--- src/rtl/ual_issue_ctrl.sv ---
// ual_issue_ctrl: command FIFO and issue sequencer placed in front of the
// combinational ual ALU.
//   Commands {in0, in1, sel} enter through a valid/ready port and are stored
//   in a DEPTH-entry FIFO. One command at a time is popped onto registered
//   ual_in0/ual_in1/ual_sel. One cycle later ual_out is captured and offered
//   downstream on the res_valid/res_ready port.
// Ports:
//   clk, rst_n                  clock, asynchronous active-low reset
//   cmd_valid/cmd_ready         command handshake
//   cmd_in0, cmd_in1, cmd_sel   command payload
//   ual_in0, ual_in1, ual_sel   registered operands/select to ual
//   ual_out                     combinational ual result
//   res_valid/res_ready         result handshake
//   res_data, res_sel           captured result and the sel that produced it
//   op_count                    results accepted downstream (wraps)
module ual_issue_ctrl #(
  parameter int DEPTH = 4,
  parameter int AW    = 2,
  parameter int CNT_W = 8
) (
  input  logic             clk,
  input  logic             rst_n,
  input  logic             cmd_valid,
  output logic             cmd_ready,
  input  logic [3:0]       cmd_in0,
  input  logic [3:0]       cmd_in1,
  input  logic [2:0]       cmd_sel,
  output logic [3:0]       ual_in0,
  output logic [3:0]       ual_in1,
  output logic [2:0]       ual_sel,
  input  logic [7:0]       ual_out,
  output logic             res_valid,
  input  logic             res_ready,
  output logic [7:0]       res_data,
  output logic [2:0]       res_sel,
  output logic [CNT_W-1:0] op_count
);

  typedef struct packed {
    logic [3:0] in0;
    logic [3:0] in1;
    logic [2:0] sel;
  } cmd_t;

  typedef enum logic [1:0] {IDLE, ISSUE, HOLD} state_t;

  state_t        state, state_nxt;
  cmd_t          mem [DEPTH];
  logic [AW-1:0] wr_ptr, rd_ptr;
  logic [AW:0]   count;
  logic          full, empty, push, pop;

  assign full      = (count == (AW+1)'(DEPTH));
  assign empty     = (count == '0);
  // Ready reflects occupancy only, so a pop in the same cycle never frees
  // a slot early.
  assign cmd_ready = !full;
  assign push      = cmd_valid && !full;
  // The head is only taken while the issue slot is free.
  assign pop       = (state == IDLE) && !empty;

  // Payload storage needs no reset; occupancy decides what is valid.
  always_ff @(posedge clk) begin
    if (push) mem[wr_ptr] <= '{in0: cmd_in0, in1: cmd_in1, sel: cmd_sel};
  end

  always_ff @(posedge clk or negedge rst_n) begin
    if (!rst_n) begin
      wr_ptr <= '0;
      rd_ptr <= '0;
      count  <= '0;
    end else begin
      if (push) wr_ptr <= wr_ptr + 1'b1;
      if (pop)  rd_ptr <= rd_ptr + 1'b1;
      case ({push, pop})
        2'b10:   count <= count + 1'b1;
        2'b01:   count <= count - 1'b1;
        default: count <= count;
      endcase
    end
  end

  always_ff @(posedge clk or negedge rst_n) begin
    if (!rst_n) state <= IDLE;
    else        state <= state_nxt;
  end

  always_comb begin
    state_nxt = state;
    case (state)
      IDLE:    if (!empty) state_nxt = ISSUE;
      ISSUE:   state_nxt = HOLD;
      HOLD:    if (res_ready) state_nxt = IDLE;
      default: state_nxt = IDLE;
    endcase
  end

  // ual inputs move only on a pop, so they stay stable through ISSUE and
  // ual_out has a full cycle to settle before it is captured.
  always_ff @(posedge clk or negedge rst_n) begin
    if (!rst_n) begin
      ual_in0   <= '0;
      ual_in1   <= '0;
      ual_sel   <= '0;
      res_valid <= 1'b0;
      res_data  <= '0;
      res_sel   <= '0;
      op_count  <= '0;
    end else begin
      if (pop) begin
        ual_in0 <= mem[rd_ptr].in0;
        ual_in1 <= mem[rd_ptr].in1;
        ual_sel <= mem[rd_ptr].sel;
      end
      if (state == ISSUE) begin
        res_data  <= ual_out;
        res_sel   <= ual_sel;
        res_valid <= 1'b1;
      end
      if (state == HOLD && res_ready) begin
        res_valid <= 1'b0;
        op_count  <= op_count + 1'b1;
      end
    end
  end

endmodule
--- config.mk ---
export PLATFORM = ihp-sg13g2
export DESIGN_NAME = ual_issue_ctrl
export DESIGN_NICKNAME = d
export VERILOG_FILES = /design/src/rtl/ual_issue_ctrl.sv
export SDC_FILE = /design/constraint.sdc
export NUM_CORES = 1
export LEC_CHECK = 0
export BUFFER_PORTS_ARGS = -buffer_cell sg13g2_buf_2
export CORE_MARGIN = 22
export CORE_UTILIZATION = 53
export DETAILED_ROUTE_END_ITERATION = 7
export PLACE_DENSITY = 0.82
export SETUP_SLACK_MARGIN = 0.4
export SYNTH_ARGS = -nofsm -noshare
export SYNTH_HDL_FRONTEND = slang
export SYNTH_SLANG_ARGS = --single-unit
--- constraint.sdc ---
create_clock -name clk -period 1.3 [get_ports clk]
set_input_delay 0 -clock clk [delete_from_list [all_inputs] [get_ports clk]]
set_output_delay 0 -clock clk [all_outputs]
set_load 0.005 [all_outputs]
# Word level (Yosys, flattened, before mapping)
# Memory sizes are Yosys's and may differ from the RTL's. A register that Yosys moved wholly into a read port is not among the register bits.
# Index checks and enable logic that the tools add are counted.
# op_classes
eq_ne,7
n_addsub,5
reduce_logical,11
muxes,8
# ops
op,n
$add 8x1->8 const B,1
$pmux 2 s3,1
$pmux 3 s2,1
$add 2x1->2 const B,2
$eq 2x1->1 const B,2
$eq 2x2->1 const B,2
$mux 1,4
$mux 2,2
$ne 2x2->1 const B,2
$reduce_bool 2->1,2
$add 3x1->3 const B,1
$eq 3x3->1 const B,1
$logic_and 1x1->1,3
$logic_not 1->1,3
$logic_not 3->1,1
$sub 3x1->3 const B,1
$logic_not 2->1,1
$reduce_and 2->1,1
# word_totals
out_inout_bits,32
ramBits,44
n_memories,1
reg_bits,29
elab_cells,40
in_bits,23
# memory_table
memory,words,width,rd,rd_ports_with_merged_regs,write_ports,line,text
mem,4,11,1,1,1,48,cmd_t mem [DEPTH];

# Longest topological paths before layout
# Gate-level depths: netlist of the first run.
# logic_depth
ltp_word,5
mapped_depth,5
depth_no_buf,4

# Worst setup path before layout of the first run
# Ideal clock, no wire load.
# synth_path
path_kind,reg2reg
start,register state[1]
end,register op_count[7]
path_stages_with_launch,5
t_required_ns,1.178
path_slack_ns,0.306
setup_time_ns,0.122
arrival_ns,0.871
period_less_slack_ns,0.994
n_path_buf,0
cell_sequence,dfrbpq_1 -> nand3b_1 -> nor4_2 -> nand4_1 -> xnor2_1
# synth_between
elab_chain_cells,2
# synth_lines
item,line,text
"start, declared",47,"state_t state, state_nxt;"
"start signal, assigned",85,else state <= state_nxt;
$eq 2x2->1,120,if (state == HOLD && res_ready) begin
$logic_and 1x1->1,120,
"end signal, assigned",122,op_count <= op_count + 1'b1;
"end, declared",36,output logic [CNT_W-1:0] op_count
# No other way between the ends.
# A chain may end at the register's enable or synchronous reset.

# Worst setup path after layout of the first run
# layout_path
start,register op_count[0]
end,register op_count[5]
# layout_between
elab_chain_cells,1
# layout_lines
item,line
$add 8x1->8,122
# No other way between the ends.

==> results of run 1 <==
[path summary, 6_finish.rpt]
kind	startpoint	endpoint	slack, ns	cells after the start
worst max-delay path	op_count[0]	op_count[5]	0.38	5
worst min-delay path	res_ready	state[1]	0.21	3
worst max register to register	op_count[0]	op_count[5]	0.38	5
worst min register to register	op_count[7]	op_count[7]	0.29	1
max in group asynchronous	rst_n	ual_in1[3]	0.59	4
min in group asynchronous	rst_n	op_count[0]	0.25	2
[cell usage in the layout (no fill, tap or decap), drive strengths merged]
cell type | netlist | layout
nand2b | 3 | 3
inv | 6 | 18
xor2 | 3 | 3
nor4 | 1 | 1
nor3 | 4 | 4
a221oi | 1 | 1
nand3 | 4 | 4
and4 | 1 | 1
or2 | 2 | 2
a22oi | 1 | 1
xnor2 | 10 | 10
o21ai | 3 | 3
nand3b | 2 | 2
nor2 | 2 | 2
nand4 | 2 | 2
tiehi | 1 | 44
and2 | 1 | 1
a21o | 2 | 2
nor2b | 4 | 4
mux4 | 11 | 11
a21oi | 5 | 5
dlygate4sd3 | 0 | 22
nand2 | 9 | 9
mux2 | 66 | 66
buf | 11 | 123
dfrbpq | 84 | 84
[state kept, by name, indices dropped and copies added (netlist names)]
name,flops
ual_in1,4
ual_sel,3
ual_in0,4
op_count,8
res_sel,3
res_data,8
wr_ptr,2
mem,44
count,3
rd_ptr,2
state,2
res_valid,1
[worst register-to-register path, stage by stage (launching register included)]
cell and delay [ns]:
dfrbpq_1 0.21, inv_1 0.09, nor4_2 0.22, buf_1 0.13, nand2_2 0.05, xnor2_1 0.10
[layout make-up]
cell class,instances,area (um2),share of cell area [%]
sequential,84,4130,47.70
multi-input combinational,137,2302,26.60
timing repair buffer,125,1393,16.10
clock buffer,20,413.7,4.779
tie,44,319.3,3.689
clock inverter,12,65.32,0.7546
inverter,6,32.66,0.3773
[power by group]
group / switching (uW) / internal (uW)
Combinational: 1020 / 2010
Clock: 684 / 982
Sequential: 516 / 5260
[timing repair]
action	CTS	global route
gates resized for setup	33	14
setup buffers	15	11
setup endpoints to repair	70	73
pin swaps	7	10
hold buffers	22	0
hold endpoints to repair	61	0
[stage by stage]
| stage | utilization (%) | worst slack [ns] | power, uW |
|---|---|---|---|
| global placement | 61.01 | 0.2466 | 8294 |
| floorplan | - | 0.3769 | 7652 |
| global route | 71.22 | 0.3043 | 10920 |
| finish | 71.22 | 0.3766 | 10470 |
| CTS | 69.91 | 0.3536 | 10340 |
| detailed placement | 61.01 | 0.2208 | 8407 |
[metal layers]
metal	routed length, um	global-route usage [%]
Metal5	0	0
Metal4	42	0
Metal3	4972	10.41
Metal2	6126	15.99
[cell families after synthesis]
group	share of synthesized area, %
xor+xnor	2.886
buf+inv	2.275
compound gates	1.969
mux	24.72
simple gates	5.105
flops	62.93
other cells	0.1110
==> results.md, run 1 <==
* Status: finished, violations left
* Failing checks: max-fanout violations
* Yosys reg bits at 84
* Pwr Density at between 1000 and 1500 mW/mm2
* Diodes inserted at 0
* Fraction of layout cells with a size suffix above 1 at 25.93%
* Max-slew violation count at 0
* Clock root cell: buf_4
* Nets at 438
* WP data arrival at between 1 and 1.5 ns
* Register area share after synthesis at 62.93%
* Dominant synthesized flop cell: dfrbpq_1
* Pins over their fanout limit at 1
* Grt ovf at 0
* CP startpoint kind: flip-flop
* Routed len/inst at 26.03 um
* Global-route wire length before repair at 16.77 mm
* RSZ-0062 raised after global routing: yes
* Final Hold Violating Endpoints at 0
* Fillcell total at 498
* Top-count cell post-synth: dfrbpq_1
* Max Freq at ~1.1 GHz
* Total core area at about 0.012 mm2
* Lkg Pwr at 0.2937 uW
* Commonest cells post-synth: 84 x dfrbpq_1, 66 x mux2_1, 11 x mux4_1
* Routed Antenna Nets at 0
* Initial antenna violation count at 0
* Final std cells w/o fill at 428
* Initial core utilization at 53.80%
* Final Cycle Share at between 70 and 80%
* Area after DPL at 0.007415 mm2
* Crit path cell chain: inv_1 > nor4_2 > buf_1 > nand2_2 > xnor2_1
* Row Count at 29
* Global Route Usage Sum at 6.435%
* H-tree Lvls at 4
* Vias in the first global route at roughly 2,500
* Setup Total Neg Slack at 0 ns
* Die area at between 0.02 and 0.025 mm2
* Clock Skew at ~0.0068 ns
* Drt first-iter violations at 111
* Via/cell ratio at 5.491
* CP top delay family: simple AND/OR/NAND/NOR gates
* Die height at 155.1 um
* Slew @ Worst Pin at 0.2364 ns
* Clk slew on worst S/H paths at approximately 0.040 ns
* Top post-synthesis cells by area: dfrbpq_1 63%, mux2_1 18%, mux4_1 6.4%
* Placed cells at between 300 and 400
* Crit-path max FO at 4
* Syn. warnings at 1
* I/O Pins at 55
* Cell Area, Synth at around 0.0065 mm2
* CP max-delay cell: nor4_2
* Final hold slack at 0.2079 ns
* Routed vias at 2,350
* HPWL after DPL at just under 8 mm
* Crit path kind: reg -> reg
* Cell variety after synth at 29
* Largest net degree at the start of global routing at 17
* N_taps at 0
* Worst Path Required at between 1.5 and 2 ns
* Maximum VDD drop at 11.71 mV
* Detailed-route DRC error count at 0
* Post-Syn Instances at 239
* Post-route cell area at 0.008657 mm2
* Critical path capture point type: flip-flop
* TritonCTS clock tree: built
* Syn_area_per_cell at 27.36 um2
* Detailed Routing Iterations Pass 1 at 4
* Max clock buf depth at 2
* Number of port buffers at 54
* Min Tclk post-route at 0.9234 ns
* Final GP Congestion at ~0.54
* Clk Latency, worst-skew pair at 0.34 ns
* Setup-failing EPs final at 0
* Worst slew margin at 90.57%
* Bufs and invs on worst path at 2
* Max stage delay on crit path at 0.22 ns
* Synthesis-to-finish area growth at 32.38%
* Die width at 155.1 um
* Worst hold path type: in -> reg
* CTS Sinks at 84
* Detailed Route WL at roughly 11 mm
* CTS buffer count at 17
* Synth top area share at 62.93%
* MaxCap Viol Count at 0
* Top cell type by total area after synthesis: dfrbpq_1
(Power assumes the default switching activity.)
==> run 2: changes to the inputs <==
CORE_UTILIZATION = 51   (was 53)
PLACE_DENSITY = 0.83   (was 0.82)
clock period = 0.8 ns   (was 1.3 ns; I/O delays follow)
==> run 2 against run 1 <==
The run ends with negative hold slack, max-fanout violations, negative setup slack unresolved; setup slack worse by 0.57 ns; largest power group unchanged; sequential share of layout area decreased by 3.6 points; die area grew 2.8%; combinational power up 110%; utilization increased by 4.9 points; cell count is 13% higher.
==> results.md, run 2 (synthesized netlist as in run 1, its figures left out) <==
* Max clock buf depth at 2 (unchanged)
* Maximum VDD drop at 21.68 mV (+85%)
* CP max-delay cell: nor4_2
* Drt first-iter violations at 147 (+32%)
* Most frequent cells in the layout: 69 x buf_1, 66 x mux2_1, 64 x dfrbpq_1, 61 x buf_2, 45 x buf_8
* Pwr Density at 1951 mW/mm2 (+61%)
* CP top delay family: simple AND/OR/NAND/NOR gates
* Clk slew on worst S/H paths at 0.04 ns (about the same)
* Grt ovf at 0 (unchanged)
* Slew @ Worst Pin at 0.2307 ns (-0.005686 ns)
* Crit path cell chain: nand3b_1 > nor4_2 > nand3_1 > xnor2_1
* Largest net degree at the start of global routing at 17 (unchanged)
* Max-slew violation count at 0 (unchanged)
* Total core area at 0.01237 mm2 (+1.7%)
* Detailed-route DRC error count at 0 (unchanged)
* Nets at 493 (+13%)
* Max stage delay on crit path at 0.22 ns (about the same)
* CTS buffer count at 17 (unchanged)
* Die width at 157.2 um (+1.4%)
* Global Route Usage Sum at 7.135% (+0.70 points)
* HPWL after DPL at 8.140 mm (+4.6%)
* TritonCTS clock tree: built
* Clock Skew at 0.005921 ns (-0.0008799 ns)
* Max FFs per register at 44 (unchanged)
* Most common cell after layout, fill and taps aside: buf_1
* Post-route setup slack at -0.1983 ns (-0.5749 ns)
* Global-route wire length before repair at 19.19 mm (+14%)
* Number of port buffers at 54 (unchanged)
* Cells on Worst Hold Path at 4 (+1)
* Lkg Pwr at 0.2785 uW (-5.2%)
* Routed vias at 2,599 (+11%)
* Most flop-heavy register: mem
* Initial core utilization at 52.88% (-0.92 points)
* Metal2 wire length at 7.201 mm (+18%)
* I/O Pins at 55 (unchanged)
* Diodes inserted at 0 (unchanged)
* Min Tclk post-route at 0.9983 ns (+0.07489 ns)
* Top Registers: mem x44, op_count x8, res_data x8
* CP startpoint: state[0]
* Final GP Congestion at 0.5239 (-2.4%)
* Row Count at 29 (unchanged)
* Status: finished, violations left
* Detailed Route WL at 12.81 mm (+15%)
* Max Freq at 1.002 GHz (-7.5%)
* Metal3 wire len at 5.337 mm (+7.3%)
* Worst reg-to-reg path cell count at 4 (-1)
* Launch point of the worst hold path: cmd_valid
* WP data arrival at 1.22 ns (+0.08 ns)
* Fraction of layout cells with a size suffix above 1 at 30.85% (+4.9 points)
* Worst slew margin at 90.80% (+0.23 points)
* Clock root cell: buf_4
* Worst hold path type: in -> reg
* Setup-failing EPs final at 81 (+81)
* Bufs and invs on worst path at 0 (-2)
* Pins over their fanout limit at 1 (unchanged)
* Final Hold Violating Endpoints at 1 (+1)
* Final hold slack at -0.01540 ns (-0.2233 ns)
* Routed Antenna Nets at 0 (unchanged)
* Die height at 157.2 um (+1.4%)
* Total Power at 18,370 uW (+75%)
* RSZ-0062 raised after global routing: yes
* CTS Sinks at 84 (unchanged)
* Crit-path max FO at 4 (unchanged)
* N_taps at 0 (unchanged)
* Clk Latency, worst-skew pair at 0.34 ns (about the same)
* MaxCap Viol Count at 0 (unchanged)
* Detailed Routing Iterations Pass 1 at 4 (unchanged)
* Routed len/inst at 26.53 um (+1.9%)
* Die area at 0.02472 mm2 (+2.8%)
* R2R Path Start: state[0]
* Via/cell ratio at 5.381 (-2.0%)
* Vias in the first global route at 2,757 (+8.6%)
* Post-route cell area at 0.009415 mm2 (+8.8%)
* Synthesis-to-finish area growth at 43.98%
* Initial antenna violation count at 0 (unchanged)
* Final Cycle Share at 124.8% (+54 points)
* Failing checks: negative hold slack, max-fanout violations, negative setup slack
* Critical path capture point type: flip-flop
* Wire length on Metal4 at 275 um (+550%)
* H-tree Lvls at 4 (unchanged)
* Crit path kind: reg -> reg
* WP depth at 4 (-1)
* Area after DPL at 0.007844 mm2 (+5.8%)
* CP startpoint kind: flip-flop
* Worst Path Required at 1.02 ns (-0.49 ns)
run 2: cell count changes in the layout (fill, tap and decap cells not counted), moves of 3 or more:
cell      change
nand2_1       -3
nand2_2       +3
buf_8        +19
dfrbpq_1     -12
dfrbpq_2     +12
buf_1        +35
run 2: final cells by class:
| class | count | area [um2] |
|---|---|---|
| fill | 455 | 2950 |
| multi-input combinational | 137 | 2330 |
| sequential | 84 | 4151 |
| clock buffer | 20 | 413.7 |
| inverter | 6 | 32.66 |
| tie | 44 | 319.3 |
| timing repair buffer | 180 | 2103 |
| clock inverter | 12 | 65.32 |
run 2: layer usage:
| metal | share of wire (%) | vias up | GRT usage, % |
|---|---|---|---|
| Metal1 | - | 1374 | - |
| Metal2 | 56 | 1186 | 18.96 |
| Metal3 | 42 | 39 | 10.52 |
| Metal4 | 2.1 | 0 | 0.1327 |
| Metal5 | 0 | - | 0 |
run 2: stage by stage:
stage	cells	util [%]	setup TNS (ns)	setup WS (ns)
3_5_place_dp	372	63.43	-4.452	-0.1426
3_3_place_gp	372	63.43	-3.463	-0.08307
5_1_grt	483	76.14	-9.861	-0.2245
4_1_cts	459	73.41	-4.453	-0.1252
6_report	483	76.14	-6.582	-0.1983
2_1_floorplan	282	-	-3.615	-0.1224
run 2: timing repair:
item	4_1_cts	5_1_grt
pin swaps	6	6
hold endpoints to repair	62	3
setup buffers	34	23
resized for setup	38	21
endpoints found under the setup margin	116	134
hold buffers	21	1
run 2: where the power goes:
part	internal, uW	switching [uW]
logic	4160	2190
clock network	1600	1120
registers	8590	701
run 2: worst reg2reg max path: stages (launching register included):
cell      delay [ns]
dfrbpq_2        0.19
nand3b_1        0.16
nor4_2          0.22
nand3_1         0.18
xnor2_1         0.13
run 2: final timing paths:
kind | end | slack [ns]
setup / recovery | op_count[6] | -0.20
hold / removal | wr_ptr[0] | -0.02
setup reg to reg | op_count[6] | -0.20
hold reg to reg | mem[3][1] | 0.32
max in group asynchronous | wr_ptr[0] | 0.41
min in group asynchronous | op_count[3] | 0.01
==> run 3: changes to the inputs <==
ABC_AREA = 1   (was default)
CORE_UTILIZATION = 53   (was 51)
PLACE_DENSITY = 0.82   (was 0.83)
clock period = 1 ns   (was 0.8 ns; I/O delays follow)
==> run 3 against run 2 <==
The flow finishes with violations (max-fanout violations, negative setup slack); sequential share of layout area shrank 3.3 points; utilization rose by 6.0 points; cell area rose by 8.3%; non-clock buffer count is 20 higher; fmax down 5.2%; clock skew is 0.0023 ns lower; critical endpoint is now mem[1][6]; largest cell class unchanged.
==> results.md, run 3 <==
* Status: finished, violations left
* Failing checks: max-fanout violations, negative setup slack
* Final std cells w/o fill at 641 (+33%)
* Routed Antenna Nets at 0 (unchanged)
* Max-slew violation count at 0 (unchanged)
* Grt ovf at 0 (unchanged)
* Cell Area, Synth at 0.006828 mm2 (+4.4%)
* Detailed Routing Iterations Pass 1 at 4 (unchanged)
* Seq pwr share at 47.4% (-3.2 points)
* Die height at 157.5 um (+0.17%)
* Detailed Route WL at 19.27 mm (+50%)
* Slew @ Worst Pin at 0.2680 ns (+0.03730 ns)
* Largest net degree at the start of global routing at 17 (unchanged)
* Final Cycle Share at 105.3% (-19 points)
* TritonCTS clock tree: built
* Min Tclk post-route at 1.053 ns (+0.05500 ns)
* Synth top area share at 60.27% (-2.7 points)
* Internal at 11,020 uW (-23%)
* CP startpoint kind: flip-flop
* Die width at 157.5 um (+0.17%)
* Total core area at 0.01242 mm2 (+0.43%)
* Pwr Density at 1545 mW/mm2 (-21%)
* Top Registers: mem x44, op_count x8, res_data x8
* Yosys reg bits at 84 (unchanged)
* Final Hold Violating Endpoints at 0 (-1)
* Combinational share of power at 38.3% (+3.7 points)
* Global-route wire length before repair at 23.08 mm (+20%)
* Placed cells at 511 (+37%)
* Syn. warnings at 1 (unchanged)
* HPWL after DPL at 9.284 mm (+14%)
* Post-Syn Instances at 388 (+62%)
* Synthesis-to-finish area growth at 49.32%
* Clock root cell: buf_4
* Max Freq at 0.9494 GHz (-5.2%)
* Area after DPL at 0.007911 mm2 (+0.86%)
* Number of port buffers at 54 (unchanged)
* Most frequent cells in the layout: 95 x o21ai_1, 73 x buf_2, 65 x buf_1, 61 x dfrbpq_1, 57 x nand2_2
* Max clock buf depth at 2 (unchanged)
* Net Sw Frac at 30.02% (+8.2 points)
* Most common cell after layout, fill and taps aside: o21ai_1
* RSZ-0062 raised after global routing: yes
* Fraction of layout cells with a size suffix above 1 at 36.35% (+5.5 points)
* Final hold slack at 0.1442 ns (+0.1596 ns)
* Drt first-iter violations at 486 (+230%)
* Sw power at 4728 uW (+18%)
* Top cell type by total area after synthesis: dfrbpq_1
* H-tree Lvls at 4 (unchanged)
* Top-count cell post-synth: o21ai_1
* Worst slew margin at 89.31% (-1.5 points)
* Commonest cells post-synth: 95 x o21ai_1, 84 x dfrbpq_1, 65 x nand2_1
* Row Count at 29 (unchanged)
* Setup-failing EPs final at 12 (-85%)
* Register area share after synthesis at 60.27% (-2.7 points)
* Pins over their fanout limit at 1 (unchanged)
* Worst Path Required at 1.19 ns (+0.17 ns)
* Post-route cell area at 0.01020 mm2 (+8.3%)
* Cell variety after synth at 21 (-28%)
* Routed vias at 3,969 (+53%)
* Most flop-heavy register: mem
* N_taps at 0 (unchanged)
* Die area at 0.02481 mm2 (+0.34%)
* Lkg Pwr at 0.2508 uW (-9.9%)
* Max FFs per register at 44 (unchanged)
* CTS Sinks at 84 (unchanged)
* Clk Latency, worst-skew pair at 0.34 ns (about the same)
* CTS buffer count at 17 (unchanged)
* Syn_area_per_cell at 17.60 um2 (-36%)
* Final GP Congestion at 0.4874 (-7.0%)
* Crit path kind: reg -> reg
* Initial core utilization at 54.98% (+2.1 points)
* Crit-path max FO at 8 (+4)
* Clock Skew at 0.003601 ns (-0.002320 ns)
* Clock network fraction of total power at 14.2% (-0.6 points)
* Global Route Usage Sum at 8.480% (+1.3 points)
* Final core occ at 82.10% (+6.0 points)
* Initial antenna violation count at 0 (unchanged)
* Fillcell total at 390 (-14%)
* Post-route setup slack at -0.05328 ns (+0.1450 ns)
* Vias in the first global route at 3,430 (+24%)
* Clk slew on worst S/H paths at 0.04 ns (about the same)
* WP data arrival at 1.25 ns (+0.03 ns)
* Diodes inserted at 0 (unchanged)
* Nets at 651 (+32%)
* Via/cell ratio at 6.192 (+15%)
* Maximum VDD drop at 22.04 mV (+1.6%)
* MaxCap Viol Count at 0 (unchanged)
* Worst hold path type: in -> async
* Routed len/inst at 30.06 um (+13%)
* Detailed-route DRC error count at 0 (unchanged)
* Critical path capture point type: flip-flop
* Top post-synthesis cells by area: dfrbpq_1 60%, o21ai_1 13%, nand2_1 6.9%
* Dominant synthesized flop cell: dfrbpq_1
* Setup Total Neg Slack at -0.2131 ns (+6.369 ns)
* I/O Pins at 55 (unchanged)
## run 3: cell type report
cell class / instances / area (um2) / area share, %
multi-input combinational: 236 / 2373 / 23.28
clock inverter: 12 / 65.32 / 0.6407
timing repair buffer: 200 / 2607 / 25.57
inverter: 45 / 259.5 / 2.545
tie: 44 / 319.3 / 3.132
sequential: 84 / 4157 / 40.77
clock buffer: 20 / 413.7 / 4.058
## run 3: final timing paths
| kind | from | endpoint | slack (ns) | cells past startpoint |
|---|---|---|---|---|
| worst max-delay path | count[1] | mem[1][6] | -0.05 | 7 |
| worst min-delay path | rst_n | count[2] | 0.14 | 2 |
| worst max register to register | count[1] | mem[1][6] | -0.05 | 7 |
| worst min register to register | mem[2][7] | mem[2][7] | 0.29 | 2 |
| max in group asynchronous | rst_n | ual_in1[0] | 0.39 | 4 |
| min in group clk | cmd_valid | mem[0][10] | 0.15 | 7 |
## run 3: cell families after synthesis
group	after synthesis	share of synthesized area [%]
other	1	0.1063
XOR/XNOR	10	2.126
AND/OR/NAND/NOR	105	12.09
flip-flops	84	60.27
buffers and inverters	67	8.185
AO/OA/AOI/OAI	113	15.09
multiplexers	8	2.126
## run 3: critical path, cell delays in order (launching register included)
cell,delay (ns)
dfrbpq_2,0.20
nor2_2,0.06
a21oi_2,0.12
buf_1,0.09
nand3_1,0.08
buf_4,0.13
buf_8,0.10
o21ai_1,0.12
## run 3: power groups by stage
stage / Combinational (uW) / Sequential (uW) / Clock (uW)
after global routing: 6460 / 7550 / 2390
after detailed placement: 3600 / 7350 / 0
after global placement: 3460 / 7290 / 0
final: 6040 / 7470 / 2240
after CTS: 4750 / 7300 / 2180
after floorplan: 2640 / 7220 / 0
## run 3: per-layer routing
layer,GRT usage (%),vias to the layer above,routed length [um]
Metal1,-,1778,-
Metal2,23.14,1893,10100
Metal3,11.96,294,7139
Metal4,0.2457,4,2023
Metal5,0,-,3
## run 3: stage by stage
stage	total power [uW]	setup WS, ns
finish	15750	-0.05328
global route	16400	-0.08461
CTS	14230	0.04543
detailed placement	10950	-0.01465
global placement	10750	0.02844
floorplan	9863	0.1270
## run 3: timing repair
item	4_1_cts	5_1_grt
hold buffers	22	1
pin swaps	12	17
setup buffers	50	25
hold endpoints to repair	60	4
endpoints found under the setup margin	116	116
gates resized for setup	74	62
